File: config.mk
export PLATFORM = ihp-sg13g2
export DESIGN_NAME = alu_pipe
export DESIGN_NICKNAME = d
export VERILOG_FILES = /design/src/rtl/cpu_pkg.sv /design/src/rtl/alu_core.sv /design/src/rtl/alu_pipe.sv
export SDC_FILE = /design/constraint.sdc
export NUM_CORES = 1
export LEC_CHECK = 0
export BUFFER_PORTS_ARGS = -buffer_cell sg13g2_buf_4
export CAP_MARGIN = 10
export CORE_MARGIN = 22
export CORE_UTILIZATION = 35
export DETAILED_ROUTE_END_ITERATION = 8
export GPL_ROUTABILITY_DRIVEN = 0
export GPL_TIMING_DRIVEN = 0
export HOLD_SLACK_MARGIN = 0.1
export PLACE_DENSITY = 0.66
export SLEW_MARGIN = 20
export SYNTH_ARGS = -nofsm -noshare
export SYNTH_HDL_FRONTEND = slang
export SYNTH_SLANG_ARGS = --single-unit
export TNS_END_PERCENT = 20
File: constraint.sdc
create_clock -name clk -period 3.6 [get_ports clk]
set_clock_uncertainty 0.2 [all_clocks]
set_input_delay 0.72 -clock clk [delete_from_list [all_inputs] [get_ports clk]]
set_output_delay 0.72 -clock clk [all_outputs]
set_load 0.02 [all_outputs]
File: src/rtl/cpu_pkg.sv
// Shared CPU definitions: ALU opcodes and the skip-zero op-class helper.
// Also used by the control unit.
package cpu_pkg;

    localparam logic [2:0] OP_HLT = 3'b000;
    localparam logic [2:0] OP_SKZ = 3'b001;
    localparam logic [2:0] OP_ADD = 3'b010;
    localparam logic [2:0] OP_AND = 3'b011;
    localparam logic [2:0] OP_XOR = 3'b100;
    localparam logic [2:0] OP_LDA = 3'b101;
    localparam logic [2:0] OP_STO = 3'b110;
    localparam logic [2:0] OP_JMP = 3'b111;

    // Ops whose zero indication looks at the result rather than operand A.
    function automatic logic skz_on_result(input logic [2:0] op);
        return (op == OP_HLT) || (op == OP_SKZ) || (op == OP_STO) || (op == OP_JMP);
    endfunction

endpackage

File: src/rtl/alu_core.sv
// Purely combinational WIDTH-bit ALU: result, carry out of ADD, and skip-zero indication.
module alu_core
    import cpu_pkg::*;
#(
    parameter int unsigned WIDTH = 8
) (
    input  logic [WIDTH-1:0] a,
    input  logic [WIDTH-1:0] b,
    input  logic [2:0]       op,
    input  logic             cin,
    output logic [WIDTH-1:0] result,
    output logic             cout,
    output logic             zero
);

    logic [WIDTH:0] sum;

    always_comb begin
        sum    = {1'b0, a} + {1'b0, b} + {{WIDTH{1'b0}}, cin};
        result = a;
        cout   = 1'b0;
        case (op)
            OP_ADD: begin
                result = sum[WIDTH-1:0];
                cout   = sum[WIDTH];
            end
            OP_AND:  result = a & b;
            OP_XOR:  result = a ^ b;
            OP_LDA:  result = b;
            default: result = a;
        endcase
        zero = skz_on_result(op) ? (result == '0) : (a == '0);
    end

endmodule

File: src/rtl/alu_pipe.sv
// Pipelined ALU with valid/ready on both sides, 1 or 2 stages, and a sticky carry flag
// for multi-precision ADD chains.
module alu_pipe
    import cpu_pkg::*;
#(
    parameter int unsigned WIDTH = 8,
    parameter int unsigned PIPE  = 1
) (
    input  logic             clk,
    input  logic             rst_n,
    input  logic             flush,
    input  logic             in_valid,
    output logic             in_ready,
    input  logic [WIDTH-1:0] in_a,
    input  logic [WIDTH-1:0] in_b,
    input  logic [2:0]       alu_op,
    input  logic             cin_en,
    output logic             out_valid,
    input  logic             out_ready,
    output logic [WIDTH-1:0] result,
    output logic             skz_cmp,
    output logic             carry,
    output logic             carry_flag
);

    if (PIPE != 1 && PIPE != 2) begin : g_bad_pipe
        $error("alu_pipe: PIPE must be 1 or 2");
    end

    logic [WIDTH-1:0] core_result;
    logic             core_cout;
    logic             core_zero;
    logic             carry_flag_q;
    logic             init_q;
    logic             v1_q;
    logic [WIDTH-1:0] res1_q;
    logic             skz1_q;
    logic             cy1_q;
    logic             rdy_down;
    logic             rdy1;
    logic             accept;

    alu_core #(
        .WIDTH(WIDTH)
    ) u_core (
        .a      (in_a),
        .b      (in_b),
        .op     (alu_op),
        .cin    (cin_en & carry_flag_q),
        .result (core_result),
        .cout   (core_cout),
        .zero   (core_zero)
    );

    // init_q keeps in_ready low until the first edge after reset release.
    assign rdy1     = !v1_q || rdy_down;
    assign in_ready = init_q && rdy1;
    assign accept   = in_valid && in_ready && !flush;

    always_ff @(posedge clk or negedge rst_n) begin
        if (!rst_n) begin
            init_q       <= 1'b0;
            v1_q         <= 1'b0;
            res1_q       <= '0;
            skz1_q       <= 1'b0;
            cy1_q        <= 1'b0;
            carry_flag_q <= 1'b0;
        end else begin
            init_q <= 1'b1;
            if (flush) begin
                v1_q <= 1'b0;
            end else if (rdy1) begin
                v1_q <= accept;
            end
            if (accept) begin
                res1_q <= core_result;
                skz1_q <= core_zero;
                cy1_q  <= core_cout;
            end
            if (flush) begin
                carry_flag_q <= 1'b0;
            end else if (accept && alu_op == OP_ADD) begin
                carry_flag_q <= core_cout;
            end
        end
    end

    assign carry_flag = carry_flag_q;

    if (PIPE == 2) begin : g_pipe2
        logic             v2_q;
        logic [WIDTH-1:0] res2_q;
        logic             skz2_q;
        logic             cy2_q;

        assign rdy_down = !v2_q || out_ready;

        always_ff @(posedge clk or negedge rst_n) begin
            if (!rst_n) begin
                v2_q   <= 1'b0;
                res2_q <= '0;
                skz2_q <= 1'b0;
                cy2_q  <= 1'b0;
            end else begin
                if (flush) begin
                    v2_q <= 1'b0;
                end else if (rdy_down) begin
                    v2_q <= v1_q;
                end
                if (rdy_down && v1_q) begin
                    res2_q <= res1_q;
                    skz2_q <= skz1_q;
                    cy2_q  <= cy1_q;
                end
            end
        end

        assign out_valid = v2_q;
        assign result    = res2_q;
        assign skz_cmp   = skz2_q;
        assign carry     = cy2_q;
    end else begin : g_pipe1
        assign rdy_down  = out_ready;
        assign out_valid = v1_q;
        assign result    = res1_q;
        assign skz_cmp   = skz1_q;
        assign carry     = cy1_q;
    end

endmodule
Word-level counts from Yosys, hierarchy flattened

Cells that the tools add are included.

Memories kept: 0
Latch bits: 0
Memory bits (writable): 0
Output and inout port bits: 13
Register bits after elaboration: 13
Memory bits (read-only): 0
Input port bits: 25
Word-level logic and storage cells: 40

$mul: 0
Bitwise gates (word level): 3
Div/mod/pow operators: 0
Order comparisons: 0
Eq/ne operators: 7
Shifts and indexed selects: 0
Reductions and logical operators: 15
$add $sub $neg: 2
Multiplexer cells: 7

Operators with widths:

| kind                 | number |
|---|---|
| $pmux W8 S4          | 1 |
| $logic_not A8 Y1     | 2 |
| $eq A3 B3 Y1 const B | 4 |
| $add A8 B8 Y9        | 1 |
| $add A9 B1 Y9        | 1 |
| $and A8 B8 Y8        | 1 |
| $xor A8 B8 Y8        | 1 |
| $eq A3 B2 Y1 const B | 2 |
| $mux W1              | 6 |
| $logic_and A1 B1 Y1  | 4 |
| $logic_or A1 B1 Y1   | 4 |
| $reduce_bool A2 Y1   | 2 |
| $eq A3 B1 Y1 const B | 1 |
| $logic_not A3 Y1     | 1 |
| $logic_not A1 Y1     | 2 |
| $and A1 B1 Y1        | 1 |

Depth between registers and ports, before layout

Depth in word-level cells: 8
Depth in mapped cells: 8
Mapped depth without buffers: 7

Cells and area by module

A second synthesis with hierarchy kept.

Cells, all modules: 205
Area total of the unflattened synthesis: 2583.4 µm²

Modules (own cells, without submodules):

| module   | seq. area each (µm²) | instances | cells an instance | area an instance (µm²) |
|---|---|---|---|---|
| alu_core | 0.0                  | 1         | 168               | 1601.8 |
| alu_pipe | 636.9                | 1         | 37                | 981.6 |

Worst setup path after synthesis

Ideal clock, no wire load.

Kind: input -> register
From: in cin_en
To: reg res1_q[4] (netlist: result[4])
Data required time: 3270 ps
Slack: 1719 ps
Arrival: 1552 ps
Stages on the path: 7
Cells stage by stage: a21o_1 > a221oi_1 > nor2_1 > a221oi_1 > nor3_1 > a221oi_1 > a22oi_1

Longest elaborated chain between the ends: 3

Ends and longest elaborated chain:

| what                   | RTL line       | RTL |
|---|---|---|
| start: declaration     | alu_pipe.sv:17 | `input logic cin_en,` |
| $and A1 B1 Y1          | alu_pipe.sv:49 | `.cin (cin_en & carry_flag_q),` |
| $add A9 B1 Y9          | alu_core.sv:19 | `sum = {1'b0, a} + {1'b0, b} + {{WIDTH{1'b0}}, cin};` |
| $pmux W8 S4            | alu_core.sv:22 | `case (op)` |
| end signal: assignment | alu_pipe.sv:76 | `res1_q <= core_result;` |
| end: declaration       | alu_pipe.sv:36 | `logic [WIDTH-1:0] res1_q;` |

No other way between the ends.
A chain may end at the register's enable or synchronous reset.

Final worst setup path

From: in in_a[3]
To: reg res1_q[7] (netlist: result[7])

Longest elaborated chain between the ends: 3

Ends and longest elaborated chain:

| what               | RTL line       | RTL |
|---|---|---|
| start: declaration | alu_pipe.sv:14 | `input logic [WIDTH-1:0] in_a,` |
| $add A8 B8 Y9      | alu_core.sv:19 |  |
| $add A9 B1 Y9      | alu_core.sv:19 |  |
| $pmux W8 S4        | alu_core.sv:22 |  |

No other way between the ends.

==> qor.txt <==
status: finished, final reports clean
Bufs on Longest Clock Path: 2
CTS tree: built
initial antenna violation count: 0
row count: 21
via count: 1,446
synthesized flop and latch total: 13
Avg Inst Size Synth: 12.27 µm²
clock slew at reported path FFs: 50 ps
Remaining DRCs: 0
critical path, cell by cell: buf_4 -> buf_4 -> buf_1 -> a22oi_1 -> nor3_1 -> nor3_1 -> o21ai_1 -> and3_1 -> o21ai_1 -> a22oi_1
Detailed Routing Iterations Pass 1: 4
Slowest-stage cell, CP: nor3_1
vias per inst: 6.000
net switching fraction of the power: 25.57%
H-tree depth: 1
setup TNS: 0 ps
Tapcells: 0
final period demand of the worst path: 2110 ps
post-CTS setup buffer count: 0
share of cells above drive strength 1: 18.26%
global-route wire length before repair: 8827 µm
CP Max Fanout: 8
final hold vios: 0
most frequent cells in the layout: 40 x buf_4, 29 x o21ai_1, 23 x nand2_1
Tot Pwr: 422.2 µW
hpwl dp: 4651 µm
Final setup viols: 0
Internal Pwr Total: 314.0 µW
clock sinks: 13
worst-margin pin slew: 340.3 ps
Rel. slew slack: 86.43%
Critical Path Sink Type: flip-flop
Slew Limit Fails: 0
CP Class: in2reg
sequential area share after synthesis: 26.90%
Clk network pwr share: 15.4%
Final nets: 267
die area: 0.01594 mm²
Root Driver: buf_4
CP Launch Type: input port
Die W: 126.3 µm
Routed WL: 5624 µm
fin crit share: 58.61%
Peak VDD IR: 1.944 mV
leak pwr: 0.2311 µW
FMAX: 0.4740 GHz
count of input and output buffers: 33
Final ANT Viol Nets: 0
NetSw: 108.0 µW
Yosys cell types: 28
Syn Inst Count: 193
Hold Path Depth: 2
average wire per standard cell: 23.34 µm
DR WL Metal3: 2562 µm
grt total ovfl: 0
commonest non-fill, non-tap cell in the layout: buf_4
largest net degree at the start of global routing: 9
Area Growth Syn to Fin: 25.67%
wire length on Metal4: 77 µm
Antenna Cells: 0
Clock Latency Late Sink: 180 ps
R2R depth: 7
pins over their fanout limit: 0
total of max-cap violations: 0
Synth warnings: 1
initial drt markers: 103
post-synth net total: 218
RSZ-0062 raised after global routing: false
top_reg_cell synth: dfrbpq_1
Post-CTS Resized: 0
IO Pins: 38
Reg power frac: 53.7%
hold buffers post-CTS: 0
die height: 126.3 µm
core area: 0.006516 mm²
Starting Density: 36.34%
Critical Path RT: 3440 ps
PwrDens: 141.9 mW/mm²
combinational power share: 31.0%
vias in the first global route: 1,415
CP max stage delay: 230 ps
Tot GR Track Use: 4.793%
crit path DAT: 1950 ps
Metal2 WL: 2984 µm
Cell Area, Synth: 0.002368 mm²
Hold Path Class: reg2reg
TritonCTS buffer count: 3
FILL cells: 434
==> routing by layer <==
metal / share of wire, % / global-route usage (%)
Metal3: 46 / 7.561
Metal5: 0 / 0
Metal4: 1.4 / 0.05963
Metal2: 53 / 12.13
==> state kept, by name, summed over array words and instances (netlist names) <==
signal,count
result,8
out_valid,1
carry,1
skz_cmp,1
init_q,1
carry_flag,1
==> worst paths after layout <==
path / startpoint / end / slack (ps)
min reg2reg: carry / carry / 100
max in group asynchronous: rst_n / carry / 2180
max reg2reg: carry_flag / result[4] / 1960
min in group asynchronous: rst_n / result[4] / 730
min: carry / carry / 100
max: in_a[3] / result[7] / 1490
==> Yosys cell counts (3+ instances only) <==
master | number | area share [%]
buf_4 | 4 | 2.5
inv_1 | 15 | 3.4
nor2_1 | 13 | 4.0
a21oi_1 | 15 | 5.7
nand3b_1 | 3 | 1.6
a22oi_1 | 10 | 4.6
a221oi_1 | 7 | 4.3
dfrbpq_1 | 13 | 27
nand2b_1 | 9 | 3.4
nor3_1 | 12 | 4.6
nand2_1 | 23 | 7.1
buf_1 | 4 | 1.2
mux2_1 | 5 | 3.8
xnor2_1 | 6 | 3.7
nand3_1 | 7 | 2.7
and3_1 | 3 | 1.6
o21ai_1 | 29 | 11
a21o_1 | 3 | 1.6
==> critical path, delay by kind of cell <==
kind	cells	cell delay, ps
AOI/OAI and AO/OA	4	440
and+or+nand+nor	3	480
buffers and inverters	3	300
==> through the flow <==
step / worst slack [ps] / instance area [µm²] / hold WS [ps] / util (%) / std cells
floorplan: 1719 / 2368 / 79.43 / - / 193
global placement: 1473 / 2847 / 82.83 / 43.69 / 226
detailed placement: 1291 / 2927 / 87.53 / 44.92 / 237
CTS: 1479 / 2976 / 101.4 / 45.67 / 241
global route: 1345 / 2976 / 125.5 / 45.67 / 241
finish: 1490 / 2976 / 95.09 / 45.67 / 241
==> power by group through the flow <==
| stage | registers, µW | logic [µW] | clock network (µW) |
|---|---|---|---|
| after floorplan | 239 | 59.1 | 0 |
| final | 227 | 131 | 64.9 |
| after detailed placement | 229 | 132 | 0 |
| after CTS | 227 | 132 | 67.0 |
| after global placement | 229 | 128 | 0 |
| after global routing | 228 | 144 | 72.8 |
==> area by class of cell <==
type                            count  area (µm²)  share of cell area, %
Timing Repair Buffer               44       558.8                  18.78
Clock buffer                        3       43.55                  1.463
Clock inverter                      1       5.443                 0.1829
Sequential cell                    13       636.9                  21.40
Multi-Input combinational cell    155        1531                  51.46
Inverter                           15       81.65                  2.744
Buffer                              9       110.7                  3.719
Tie cell                            1       7.258                 0.2439
==> cells by family (layout without fill, tap and decap cells) <==
| kind of cell | Yosys count | after routing | share of synthesized area, % |
|---|---|---|---|
| AO/OA/AOI/OAI | 64 | 64 | 27.34 |
| flip-flops | 13 | 13 | 26.90 |
| XOR/XNOR | 7 | 7 | 4.292 |
| other | 1 | 1 | 0.3066 |
| AND/OR/NAND/NOR | 79 | 79 | 29.20 |
| buffers and inverters | 24 | 72 | 8.124 |
| multiplexers | 5 | 5 | 3.832 |
(Power assumes the default switching activity.)
